==> src/rtl/conc_pkg.sv <==
// Shared types for the conc32 word packer.
// Packed word layout is {data, load}, load in bit 0.
package conc_pkg;

  localparam int DATA_W = 32;
  localparam int PACK_W = DATA_W + 1;

  typedef struct packed {
    logic [DATA_W-1:0] data;
    logic              load;
  } packed_word_t;

  function automatic packed_word_t pack_word(
    input logic [DATA_W-1:0] data,
    input logic              load
  );
    packed_word_t w;
    w.data = data;
    w.load = load;
    return w;
  endfunction

endpackage

==> src/rtl/conc32_packer_if.sv <==
// Bus bundle between a producer and the conc32 packer.
// Master drives the word and flag, slave returns the packed result.
interface conc32_packer_if #(
  parameter int DATA_W = 32,
  parameter int CNT_W  = 16
);

  logic [DATA_W-1:0] data_in;
  logic              LOAD;
  logic              en;
  logic [DATA_W:0]   data_out;
  logic              parity_out;
  logic              out_valid;
  logic [CNT_W-1:0]  load_count;

  modport master (
    output data_in,
    output LOAD,
    output en,
    input  data_out,
    input  parity_out,
    input  out_valid,
    input  load_count
  );

  modport slave (
    input  data_in,
    input  LOAD,
    input  en,
    output data_out,
    output parity_out,
    output out_valid,
    output load_count
  );

endinterface

==> src/rtl/conc_pipe_stage.sv <==
// One enabled, synchronously reset register of a packed word.
// A valid bit travels alongside the word.
module conc_pipe_stage
  import conc_pkg::*;
#(
  parameter type T = packed_word_t
) (
  input  logic clk,
  input  logic rst,
  input  logic i_en,
  input  T     i_word,
  input  logic i_valid,
  output T     o_word,
  output logic o_valid
);

  T     r_word;
  logic r_valid;

  // capture word and valid on enabled edges, clear on reset
  always_ff @(posedge clk) begin
    if (rst) begin
      r_word  <= '0;
      r_valid <= 1'b0;
    end else if (i_en) begin
      r_word  <= i_word;
      r_valid <= i_valid;
    end
  end

  assign o_word  = r_word;
  assign o_valid = r_valid;

endmodule

==> src/rtl/conc32_packer.sv <==
// Packs {data_in, LOAD} into one bus word with optional pipeline,
// even parity, a valid flag and a saturating LOAD counter.
module conc32_packer #(
  parameter int DATA_W      = 32,
  parameter int PIPE_STAGES = 0,
  parameter int CNT_W       = 16
) (
  input logic             clk,
  input logic             rst,
  conc32_packer_if.slave  bus
);

  typedef struct packed {
    logic [DATA_W-1:0] data;
    logic              load;
  } word_t;

  localparam logic [CNT_W-1:0] CNT_ONE = 1;
  localparam logic [CNT_W-1:0] CNT_MAX = '1;

  word_t            w_in;
  word_t            w_out;
  logic             w_valid;
  logic [CNT_W-1:0] r_cnt;

  assign w_in.data = bus.data_in;
  assign w_in.load = bus.LOAD;

  if (PIPE_STAGES == 0) begin : g_comb
    assign w_out   = w_in;
    assign w_valid = 1'b1;
  end else begin : g_pipe
    word_t w_word [PIPE_STAGES+1];
    logic  w_vld  [PIPE_STAGES+1];

    assign w_word[0] = w_in;
    assign w_vld[0]  = 1'b1;

    for (genvar k = 0; k < PIPE_STAGES; k++) begin : g_stage
      conc_pipe_stage #(
        .T (word_t)
      ) u_stage (
        .clk     (clk),
        .rst     (rst),
        .i_en    (bus.en),
        .i_word  (w_word[k]),
        .i_valid (w_vld[k]),
        .o_word  (w_word[k+1]),
        .o_valid (w_vld[k+1])
      );
    end

    assign w_out   = w_word[PIPE_STAGES];
    assign w_valid = w_vld[PIPE_STAGES];
  end

  // count enabled LOAD cycles, holding at the top value
  always_ff @(posedge clk) begin
    if (rst) begin
      r_cnt <= '0;
    end else if (bus.en && bus.LOAD && (r_cnt != CNT_MAX)) begin
      r_cnt <= r_cnt + CNT_ONE;
    end
  end

  assign bus.data_out   = w_out;
  assign bus.parity_out = ^w_out;
  assign bus.out_valid  = w_valid;
  assign bus.load_count = r_cnt;

endmodule

==> src/flat_wrapper.sv <==
// flat-port wrapper written by rule: the top's interface ports become plain ports
module conc32_packer_flat 
#(
  parameter int DATA_W      = 32,
  parameter int PIPE_STAGES = 0,
  parameter int CNT_W       = 16
)
  (clk, rst, bus_data_in, bus_LOAD, bus_en, bus_data_out, bus_parity_out, bus_out_valid, bus_load_count);
  conc32_packer_if #(.DATA_W(DATA_W), .CNT_W(CNT_W)) bus_i ();
  input logic clk;
  input logic rst;
  input wire logic [$bits(bus_i.data_in)-1:0] bus_data_in;
  input wire logic [$bits(bus_i.LOAD)-1:0] bus_LOAD;
  input wire logic [$bits(bus_i.en)-1:0] bus_en;
  output wire logic [$bits(bus_i.data_out)-1:0] bus_data_out;
  output wire logic [$bits(bus_i.parity_out)-1:0] bus_parity_out;
  output wire logic [$bits(bus_i.out_valid)-1:0] bus_out_valid;
  output wire logic [$bits(bus_i.load_count)-1:0] bus_load_count;
  assign bus_i.data_in = bus_data_in;
  assign bus_i.LOAD = bus_LOAD;
  assign bus_i.en = bus_en;
  assign bus_data_out = bus_i.data_out;
  assign bus_parity_out = bus_i.parity_out;
  assign bus_out_valid = bus_i.out_valid;
  assign bus_load_count = bus_i.load_count;
  conc32_packer #(.DATA_W(DATA_W), .PIPE_STAGES(PIPE_STAGES), .CNT_W(CNT_W)) u_core (.clk(clk), .rst(rst), .bus(bus_i));
endmodule
==> config.mk <==
export PLATFORM = ihp-sg13g2
export DESIGN_NAME = conc32_packer_flat
export DESIGN_NICKNAME = d
export VERILOG_FILES = /design/src/rtl/conc_pkg.sv /design/src/rtl/conc32_packer_if.sv /design/src/rtl/conc_pipe_stage.sv /design/src/rtl/conc32_packer.sv /design/src/flat_wrapper.sv
export SDC_FILE = /design/constraint.sdc
export NUM_CORES = 1
export LEC_CHECK = 0
export CAP_MARGIN = 20
export CORE_AREA = 20 20 88 91
export CTS_BUF_LIST = sg13g2_buf_2
export CTS_CLUSTER_SIZE = 8
export DETAILED_ROUTE_END_ITERATION = 7
export DIE_AREA = 0 0 108 111
export DONT_BUFFER_PORTS = 1
export PLACE_DENSITY = 0.64
export SKIP_CTS_REPAIR_TIMING = 1
export SLEW_MARGIN = 10
export SYNTH_ARGS = -nofsm -noshare
export SYNTH_HDL_FRONTEND = slang
export SYNTH_SLANG_ARGS = --single-unit
==> constraint.sdc <==
create_clock -name clk -period 1.8 [get_ports clk]
set_clock_uncertainty 0.15 [all_clocks]
set_input_delay 0.09 -clock clk [delete_from_list [all_inputs] [get_ports clk]]
set_output_delay 0.09 -clock clk [all_outputs]
set_load 0.05 [all_outputs]
# Word level (Yosys, flattened, before mapping)
# Index checks and enable logic that the tools add are counted.
# word_totals
regBits	16
inputBits	36
# op_classes
add_sub_neg	1
n_eq_ne	1
n_reduce_logical	3
# op_table
cell	n
33-bit XOR reduction	1
16-bit by 1-bit adder with 16-bit output (second input constant)	1
16-bit != test (second input constant)	1
1-bit logical AND	2

# Logic depth before layout (Yosys ltp)
# Gate-level depths: netlist of run 1.
# depth
ltp_word	2
ltp_mapped	7
mapped_depth_nobuf	6

# Worst setup path after synthesis of run 1
# No wires, ideal clock.
# synth_timing
path_type	register -> register
from	register u_core.r_cnt[1], in the netlist u_core.bus.load_count[1]
to	register u_core.r_cnt[11], in the netlist u_core.bus.load_count[11]
setup_ns	0.122
arrival_ns	1.233
required_ns	1.528
path_slack_ns	0.295
stages_incl_launch_ff	8
period_less_slack_ns	1.505
path_cell_list	dfrbpq_1 nand4_1 nor2_2 nand3_1 a21o_1 buf_8 nor3_2 mux2_1
# synth_between
elab_chain_len	2
# synth_lines
element	line	text
from (decl)	conc32_packer.sv:24	logic [CNT_W-1:0] r_cnt;
from (signal assigned)	conc32_packer.sv:62	r_cnt <= r_cnt + CNT_ONE;
parallel branches: the longest is 2 deep, another holds 16-bit by 1-bit adder with 16-bit output	-	
# Parallel ways; which one is timed is not known.
# A chain may end at the register's enable or synchronous reset.

# Final worst setup path of run 1
# layout_timing
from	register u_core.r_cnt[3], in the netlist u_core.bus.load_count[3]
to	register u_core.r_cnt[10], in the netlist u_core.bus.load_count[10]
# The elaborated chain is that of the path after synthesis.

==> implementation parameters, run 1 <==
Parameter                              Value

STA
  Max-fanout violation count ... 1
  RSZ-0062 raised after global routing ... no
  Hold Worst Slack ... -0.00904 ns
  Number of endpoints failing setup at the final stage ... 0
  Ratio of final minimum period to clock period ... slightly above 80%
  Hold Fails Final Rpt ... 1
  Minimum clock period after layout ... around 1.5 ns
  Summed negative setup slack over all endpoints ... 0 ns
  Max Transition Viols Final ... 0
  Highest attainable clock frequency ... a little under 700 MHz
  Worst-Margin Slew ... approximately 0.47 ns
  Remaining max-slew budget at the tightest pin ... between 80% and 90%

Floorplan
  Well tap count ... 0
  I/O pin count ... just under 90
  Std cell rows ... 18
  Area inside the core boundary ... between 0.004 and 0.005 mm^2
  Floorplan die area ... between 0.01 and 0.015 mm^2
  Initial core utilization ... between 40 and 50%
  Die Wd ... approximately 110 um
  Vertical extent of the die ... between 100 and 150 um

Placed design
  Final Wtd Congestion ... approximately 0.57
  Post-DP HPWL ... about 3400 um
  Count of input and output buffers ... 0

Synth
  Number of distinct library cells after synthesis ... 25
  Synthesized flop and latch total ... 16
  Post-Synthesis Mean Instance Area ... between 10 and 15 um^2
  Warnings from Yosys ... 1
  Sequential fraction of the synthesis area ... between 30% and 40%
  Cells after Synth ... ~160
  Combined area of all synthesized cells ... roughly 0.0022 mm^2

Critical path
  Startpoint types ... register
  Worst Setup End Kind ... register
  Internal reg-to-reg setup slack ... 0.33 ns
  Required time worst endpoint ... 1.72 ns
  Cell class contributing the biggest share of worst-path delay ... simple AND/OR/NAND/NOR gates
  Delay contributed by the slowest stage of the critical path ... 0.21 ns
  Critical Path Fanout Max ... 7
  Buffers plus inverters on the worst setup path ... 1
  Critical Path Slowest Stage Cell ... sg13g2_nand4_1
  Classification of the worst setup path ... reg2reg
  Crit-path cells ... nand4_1, nor2_2, nand3_1, a21o_1, buf_1, or4_2, nand2_1
  Arrival time of data at the critical path endpoint ... 1.39 ns

Cells and area
  Post-layout net count ... 194
  Total area of sequential cells ... ~780 um^2
  Share of post-route cells with drive strength above 1 ... roughly 6.4%
  Multi-input combinational cell area ... about 0.0011 mm^2
  Antenna diodes ... 0
  Max reg flops ... 16
  Area growth, synth to finish ... 0.0808%
  Number of filler instances in the final layout ... approximately 270
  Core Util, Final ... between 40% and 50%

Routing
  Final routed wirelength across all metal layers ... 3940 um
  Via count of the routed design ... 885
  Routed via count divided by cell count ... ~5.7
  Iter 0 DRT Violations ... 54
  Number of iterations in the first detailed-routing pass ... 4
  Detailed-route DRC error count ... 0
  Number of nets with antenna violations after detailed routing ... 0
  Final routed wire length divided by cell count ... 25.2 um

Clock network
  Clock network latency to the later pin of the worst-skew pair ... approximately 0.18 ns
  CTS H-tree depth ... 2
  Clock-pin slew of the registers on the worst-case setup and hold paths ... 0.05 ns
  Clk sink count ... 16
  Number of clock buffers inserted by TritonCTS ... 5
  CTS root buffer ... sg13g2_buf_2
  Clock tree from TritonCTS ... built
  Buffer levels on the longest clock path ... 2

Power
  Leakage power ... approximately 160 nW
  Design Power ... about 0.82 mW
  Worst supply voltage drop on vdd ... between 1.5 and 2 mV
  Cell area power density ... around 370 mW/mm^2

Global routing
  Vias in the first global route ... around 950
  GRT Residual Overflow ... 0
  Overall global routing resource usage ... under 10%
  Largest net degree at the start of global routing ... 21
  Initial antenna violation count ... 0
  Global-route wire length before repair ... ~6300 um

Run
  Max_cap viols ... 0

Hold path
  Class of the tightest hold or removal check ... in2reg

Outcome
  Failing checks ... hold timing, fanout limit
  Status ... complete, but fails checks
[through the flow]
stage | instances | setup slack (ns) | area [um^2] | hold WS (ns)
3_5_place_dp | 150 | 0.349 | 2180 | 0.00700
5_1_grt | 156 | 0.175 | 2240 | 0.00115
2_1_floorplan | 172 | 0.295 | 2360 | 0.0862
3_3_place_gp | 150 | 0.394 | 2180 | 0.00485
6_report | 156 | 0.334 | 2240 | -0.00904
4_1_cts | 155 | 0.324 | 2230 | -0.195
[per-layer routing]
layer | global-route usage, % | up-vias | wire, um | part of all wire [%]
Metal1 | - | 466 | - | -
Metal2 | 12.9 | 388 | 2200 | 56
Metal3 | 7.06 | 31 | 1630 | 41
Metal4 | 0.329 | 0 | 106 | 2.7
Metal5 | 0 | - | 0 | 0
[layout make-up]
class,instances,share of cell area [%]
multi-input cells,97,50.8
flip-flops and latches,16,34.9
tie cells,17,5.50
repair buffers,16,5.58
clock buffers,5,2.02
inverters,5,1.21
[worst min-delay path, cell delays in order]
cell,delay (ns)
sg13g2_and2_1,0.09
sg13g2_a21oi_1,0.08
sg13g2_nor2_1,0.03
[worst paths after layout]
| kind | from | to | depth (start not counted) |
|---|---|---|---|
| max reg2reg | u_core.bus.load_count[3] | u_core.bus.load_count[10] | 7 |
| min | bus_LOAD | u_core.bus.load_count[15] | 3 |
| max | u_core.bus.load_count[3] | u_core.bus.load_count[10] | 7 |
| min reg2reg | u_core.bus.load_count[12] | u_core.bus.load_count[12] | 3 |
[cell usage in the layout (no fill, tap or decap), drive strengths merged, types with 2 or more instances in the layout]
cell type,Yosys,final
dfrbpq,16,16
tiehi,1,17
or4,3,3
nand3,5,5
and4,2,2
and2,4,4
xnor2,33,33
inv,5,5
a21oi,2,2
nand4,5,5
nor2,13,13
buf,37,20
nand2,6,6
xor2,8,8
nor3,4,4
o21ai,3,3
nor2b,4,4
[power by group]
group,switching [mW],total [mW],internal [mW]
clock,0.0811,0.136,0.0550
combinational,0.131,0.201,0.0698
sequential,0.000784,0.482,0.482
total,0.213,0.819,0.606
[cells in the mapped netlist, drive strengths merged]
master,n,area [um^2]
nand3,5,45.4
o21ai,3,27.2
and2,4,36.3
nand4,5,54.4
nor2,13,98.0
inv,5,27.2
dfrbpq,16,784
xnor2,33,479
nor4,1,10.9
nand2,6,43.5
nor3,4,43.5
and4,2,29.0
nor2b,4,36.3
xor2,8,116
a21o,1,12.7
and3,1,12.7
a21oi,2,18.1
buf,37,285
or2,1,9.07
mux2,1,18.1
or4,3,49.0
tiehi,1,7.26
[cells by family (layout without fill, tap and decap cells)]
kind of cell,count (synthesis),after routing,share of synthesized area [%]
xor gates and xnor gates,41,41,26.5
and+or+nand+nor,49,49,20.9
buffers and inverters,42,26,13.9
AOI/OAI and AO/OA,6,6,2.59
muxes,1,1,0.809
DFF,16,16,35.0
other,1,17,0.324
Note: power is estimated with default switching activity, not from simulation.
==> run 2, diff against run 1 <==
==> constraint.sdc (replaced) <==
create_clock -name clk -period 1.5 [get_ports clk]
set_clock_uncertainty 0.15 [all_clocks]
set_input_delay 0.075 -clock clk [delete_from_list [all_inputs] [get_ports clk]]
set_output_delay 0.075 -clock clk [all_outputs]
set_load 0.05 [all_outputs]
==> implementation parameters, run 2 (same netlist as run 1, synthesis figures left out) <==
Parameter                              Value

Outcome
  Status ... complete, but fails checks
  Failing checks ... hold timing, fanout limit

Cells and area
  Total area of sequential cells ... between 700 and 800 um^2
  Number of standard cells in the final layout excluding fillers ... around 170
  Most frequent cells in the layout ... 33 x sg13g2_xnor2_1, 19 x sg13g2_buf_1, 17 x sg13g2_tiehi
  Antenna diodes ... 0
  Number of filler instances in the final layout ... between 200 and 300
  Multi-input combinational cell area ... approximately 0.0011 mm^2
  Max reg flops ... 16
  Core Util, Final ... 50.9%
  Post-layout net count ... 200
  Share of post-route cells with drive strength above 1 ... approximately a tenth
  Area growth, synth to finish ... 4.45%
  Most common cell after layout, fill and taps aside ... sg13g2_xnor2_1
  Cell area after layout ... 0.00234 mm^2

Global routing
  GRT Residual Overflow ... 0
  Overall global routing resource usage ... around 4.9%
  Initial antenna violation count ... 0
  Largest net degree at the start of global routing ... 21
  Global-route wire length before repair ... roughly 6400 um
  Vias in the first global route ... 961

Critical path
  Startpoint types ... register
  Buffers plus inverters on the worst setup path ... 1
  Cell class contributing the biggest share of worst-path delay ... simple AND/OR/NAND/NOR gates
  Arrival time of data at the critical path endpoint ... between 1 and 1.5 ns
  Internal reg-to-reg setup slack ... between 0.1 and 0.15 ns
  Worst reg-to-reg path cell count ... 7
  Delay contributed by the slowest stage of the critical path ... around 0.2 ns
  Crit-path cells ... nand4_1, buf_1, nor4_1, nor2b_2, and2_1, xnor2_1, nor2_1
  FF-to-FF End ... u_core.bus.load_count[4]
  Critical Path Fanout Max ... 8
  Critical R2R Launch ... u_core.bus.load_count[3]
  Worst Setup End Kind ... register
  Critical Path Slowest Stage Cell ... sg13g2_nor4_1
  Classification of the worst setup path ... reg2reg
  Required time worst endpoint ... about 1.4 ns

Routing
  Number of iterations in the first detailed-routing pass ... 4
  Wire length the detailed router placed on Metal2 ... 2190 um
  Detailed-route DRC error count ... 0
  Routed via count divided by cell count ... slightly below 6
  Metal4 wirelength from detailed routing ... just under 70 um
  Metal3 WL post-DR ... between 1500 and 2000 um
  Final routed wire length divided by cell count ... 24.9 um
  Final routed wirelength across all metal layers ... approximately 4000 um
  Iter 0 DRT Violations ... 23
  Via count of the routed design ... approximately 950
  Number of nets with antenna violations after detailed routing ... 0

Placed design
  DP Cell Count ... 154
  Post-DP Area ... about 0.0022 mm^2
  Worst slack after detailed placement ... between 0.1 and 0.15 ns
  Post-DP HPWL ... about 3400 um
  Count of input and output buffers ... 0
  Final Wtd Congestion ... between 0.5 and 0.6

STA
  Minimum clock period after layout ... about 1.4 ns
  Hold Worst Slack ... -0.00833 ns
  Max Transition Viols Final ... 0
  Hold Fails Final Rpt ... 1
  Remaining max-slew budget at the tightest pin ... between 80% and 90%
  Ratio of final minimum period to clock period ... between 90% and 100%
  Worst-Margin Slew ... roughly 0.36 ns
  Highest attainable clock frequency ... between 700 and 800 MHz
  Setup slack after layout ... 0.138 ns
  Max-fanout violation count ... 1
  Number of endpoints failing setup at the final stage ... 0

Floorplan
  Area inside the core boundary ... between 0.004 and 0.005 mm^2
  Initial core utilization ... between 40% and 50%
  Well tap count ... 0
  Vertical extent of the die ... 111 um
  Floorplan die area ... 0.0120 mm^2
  I/O pin count ... 87
  Std cell rows ... 18
  Die Wd ... roughly 110 um

Clock network
  Clock network latency to the later pin of the worst-skew pair ... around 0.19 ns
  CTS root buffer ... sg13g2_buf_2
  Clock-pin slew of the registers on the worst-case setup and hold paths ... 0.05 ns
  CTS H-tree depth ... 2
  Buffer levels on the longest clock path ... 2
  Clock tree from TritonCTS ... built
  Number of clock buffers inserted by TritonCTS ... 5
  Clk sink count ... 16

Hold path
  Origin of the worst min-delay path ... bus_en
  Cell depth of the worst min-delay path ... 3
  Endpoint, Worst Hold ... u_core.bus.load_count[15]
  Class of the tightest hold or removal check ... in2reg

Power
  Cell area power density ... between 400 and 500 mW/mm^2
  Worst supply voltage drop on vdd ... approximately 3.3 mV
  Leakage power ... 150 nW

Run
  Max_cap viols ... 0
==> run 2: worst max-delay path by stage <==
stage / startpoint / end / slack (ns) / depth (start not counted)
final: u_core.bus.load_count[3] / u_core.bus.load_count[4] / 0.14 / 7
after CTS: u_core.bus.load_count[12] / u_core.bus.load_count[9] / 0.09 / 7
after floorplan: u_core.bus.load_count[2] / u_core.bus.load_count[11] / 0.006 / 7
after detailed placement: u_core.bus.load_count[12] / u_core.bus.load_count[9] / 0.11 / 7
after global routing: u_core.bus.load_count[2] / u_core.bus.load_count[4] / -0.01 / 7
after global placement: u_core.bus.load_count[12] / u_core.bus.load_count[9] / 0.16 / 7
==> run 2: worst reg2reg max path, delay by kind of cell, from the launching register on <==
family                 cells  stage delay [ns]
AND/OR/NAND/NOR            5             0.69
flip-flops                 1             0.19
buffers and inverters      1             0.12
XOR/XNOR                   1             0.09
==> run 2: layout make-up <==
| type | count | share of cell area, % |
|---|---|---|
| multi-input cells | 97 | 48.9 |
| flip-flops and latches | 16 | 33.6 |
| repair buffers | 22 | 7.98 |
| tie cells | 17 | 5.27 |
| clock buffers | 8 | 3.10 |
| inverters | 5 | 1.16 |
==> run 2: metal layers <==
layer	vias up	global-route usage [%]	share of wire, %
Metal2	439	12.3	53
Metal1	479	-	-
Metal5	-	0	0
Metal3	33	7.73	45
Metal4	0	0.411	1.7
==> run 2: where the power goes <==
part,switching (mW),internal [mW]
sequential,0.000925,0.578
combinational,0.161,0.100
clock,0.103,0.104
total,0.265,0.783
==> run 2: stage by stage <==
step / power (mW) / TNS, ns
floorplan: 0.902 / 0
global placement: 0.840 / 0
detailed placement: 0.843 / 0
CTS: 1.05 / 0
global route: 1.09 / -0.0136
finish: 1.05 / 0
==> run 3, diff against run 2 <==
--- a/config.mk
+++ b/config.mk
@@ -5,12 +5,13 @@
 export SDC_FILE = /design/constraint.sdc
 export NUM_CORES = 1
 export LEC_CHECK = 0
+export ABC_AREA = 1
 export CAP_MARGIN = 20
-export CORE_AREA = 20 20 88 91
+export CORE_AREA = 20 20 92 95
 export CTS_BUF_LIST = sg13g2_buf_2
 export CTS_CLUSTER_SIZE = 8
 export DETAILED_ROUTE_END_ITERATION = 7
-export DIE_AREA = 0 0 108 111
+export DIE_AREA = 0 0 112 115
 export DONT_BUFFER_PORTS = 1
 export PLACE_DENSITY = 0.64
 export SKIP_CTS_REPAIR_TIMING = 1
==> implementation parameters, run 3 <==
Parameter                              Value

Cells and area
  Antenna diodes ... 0
  Most frequent cells in the layout ... 35 x sg13g2_buf_1, 28 x sg13g2_xnor2_1, 20 x sg13g2_nand2_1
  Max reg flops ... 16
  Most common cell after layout, fill and taps aside ... sg13g2_buf_1
  Share of post-route cells with drive strength above 1 ... roughly 16%
  Area growth, synth to finish ... 11.0%
  Post-layout net count ... 260
  Number of filler instances in the final layout ... just over 300
  Cell area after layout ... between 0.002 and 0.003 mm^2
  Core Util, Final ... a little over half

Critical path
  Crit-path cells ... nand2_1, nor3_2, nand4_1, nor3_2, buf_1, nand2_1, xnor2_1, nand3_1, a21oi_2
  Worst Setup End Kind ... register
  Delay contributed by the slowest stage of the critical path ... roughly 0.20 ns
  Classification of the worst setup path ... reg2reg
  Arrival time of data at the critical path endpoint ... about 1.5 ns
  Critical Path Slowest Stage Cell ... sg13g2_dfrbpq_2
  Critical Path Fanout Max ... 4
  Startpoint types ... register
  Required time worst endpoint ... ~1.4 ns

STA
  Remaining max-slew budget at the tightest pin ... about nine tenths
  Hold Worst Slack ... between 0.00004 and 0.00005 ns
  Max-fanout violation count ... 0
  Hold Fails Final Rpt ... 0
  RSZ-0062 raised after global routing ... yes
  Ratio of final minimum period to clock period ... 101%
  Max Transition Viols Final ... 0
  Minimum clock period after layout ... about 1.5 ns
  Setup slack after layout ... -0.0200 ns
  Highest attainable clock frequency ... 658 MHz
  Number of endpoints failing setup at the final stage ... 7
  Worst-Margin Slew ... 0.299 ns

Synth
  Cell accounting for the most synthesized area ... sg13g2_dfrbpq_1
  Warnings from Yosys ... 1
  Combined area of all synthesized cells ... 0.00251 mm^2
  Top_reg_cell synth ... sg13g2_dfrbpq_1
  Cells after Synth ... ~200
  Most frequent cell after synthesis ... sg13g2_buf_1
  Top cells by area, synth ... sg13g2_dfrbpq_1 31%, sg13g2_xnor2_1 16%, sg13g2_buf_1 10%
  Top post-synthesis cells by count ... 35 x sg13g2_buf_1, 28 x sg13g2_xnor2_1, 24 x sg13g2_nand2_1, 19 x sg13g2_inv_1, 16 x sg13g2_dfrbpq_1
  Post-Synthesis Mean Instance Area ... 12.7 um^2
  Synthesized flop and latch total ... 16
  Number of distinct library cells after synthesis ... 22
  Sequential fraction of the synthesis area ... between 30% and 40%
  Post-synth top area share ... between 30% and 40%

Clock network
  Buffer levels on the longest clock path ... 2
  Clk sink count ... 16
  Number of clock buffers inserted by TritonCTS ... 5
  Clock-pin slew of the registers on the worst-case setup and hold paths ... approximately 0.05 ns
  CTS H-tree depth ... 2
  Clock network latency to the later pin of the worst-skew pair ... 0.20 ns
  Clock tree from TritonCTS ... built
  CTS root buffer ... sg13g2_buf_2

Floorplan
  Std cell rows ... 19
  Initial core utilization ... between 40% and 50%
  Vertical extent of the die ... roughly 120 um
  Die Wd ... 112 um
  I/O pin count ... 87
  Floorplan die area ... 0.0129 mm^2
  Well tap count ... 0
  Area inside the core boundary ... just over 0.005 mm^2

Routing
  Final routed wire length divided by cell count ... between 20 and 25 um
  Number of iterations in the first detailed-routing pass ... 4
  Metal4 wirelength from detailed routing ... 167 um
  Number of nets with antenna violations after detailed routing ... 0
  Iter 0 DRT Violations ... 101
  Routed via count divided by cell count ... between 5 and 6
  Via count of the routed design ... ~1200
  Metal3 WL post-DR ... between 2000 and 2500 um
  Detailed-route DRC error count ... 0
  Final routed wirelength across all metal layers ... roughly 4900 um
  Wire length the detailed router placed on Metal2 ... approximately 2500 um

Global routing
  Global-route wire length before repair ... roughly 7500 um
  Vias in the first global route ... between 1000 and 1500
  Largest net degree at the start of global routing ... 9
  Initial antenna violation count ... 0
  Overall global routing resource usage ... about 5.4%
  GRT Residual Overflow ... 0

Outcome
  Failing checks ... setup timing
  Status ... complete, but fails checks

Placed design
  Count of input and output buffers ... 0
  Post-DP Area ... between 0.002 and 0.003 mm^2
  Post-DP HPWL ... 3950 um
  Final Wtd Congestion ... around 0.56

Run
  Max_cap viols ... 0

Hold path
  Class of the tightest hold or removal check ... in2out

Power
  Cell area power density ... around 400 mW/mm^2
  Leakage power ... between 150 and 200 nW
  Design Power ... 1.10 mW
  Worst supply voltage drop on vdd ... about 4.4 mV
## run 3: final timing paths
kind	cells past startpoint	slack, ns	end	from
max reg2reg	9	-0.02	u_core.bus.load_count[10]	u_core.bus.load_count[1]
max	9	-0.02	u_core.bus.load_count[10]	u_core.bus.load_count[1]
min reg2reg	2	0.19	u_core.bus.load_count[15]	u_core.bus.load_count[15]
min	0	0.00005	bus_data_out[25]	bus_data_in[24]
## run 3: critical path, delay by kind of cell, from the launching register on
kind                   cells  cell delay [ns]
AO/OA/AOI/OAI              1             0.08
AND/OR/NAND/NOR            6             0.74
buffers and inverters      1             0.13
flip-flops                 1             0.20
XOR/XNOR                   1             0.11
## run 3: cell type report
cell class	instances	area (um^2)	area share (%)
Multi-Input combinational cell	123	1330	47.9
Timing Repair Buffer	41	352	12.6
Clock buffer	8	72.6	2.61
Tie cell	17	123	4.43
Sequential cell	16	793	28.5
Inverter	20	111	3.97
## run 3: stage by stage
stage	cells	worst slack, ns	setup TNS, ns
floorplan	214	-0.0398	-0.242
global placement	206	0.0860	0
detailed placement	206	0.0109	0
CTS	214	0.00189	0
global route	225	-0.141	-1.57
finish	225	-0.0200	-0.0733
## run 3: kinds of logic (layout without fill, tap and decap cells)
| logic type | after synthesis | after routing | synth area share (%) |
|---|---|---|---|
| buffers and inverters | 58 | 69 | 16.6 |
| AND/OR/NAND/NOR | 75 | 75 | 26.5 |
| other | 1 | 17 | 0.289 |
| flip-flops | 16 | 16 | 31.2 |
| AO/OA/AOI/OAI | 12 | 12 | 4.56 |
| XOR/XNOR | 36 | 36 | 20.8 |
## run 3: routing by layer
layer | track usage [%] | part of all wire, %
Metal5 | 0 | 0
Metal4 | 0.394 | 3.4
Metal3 | 8.17 | 46
Metal2 | 14.1 | 50
## run 3: report_power, final
part	internal, mW	switching, mW
combinational	0.112	0.187
clock	0.104	0.0999
sequential	0.589	0.00636
total	0.805	0.293
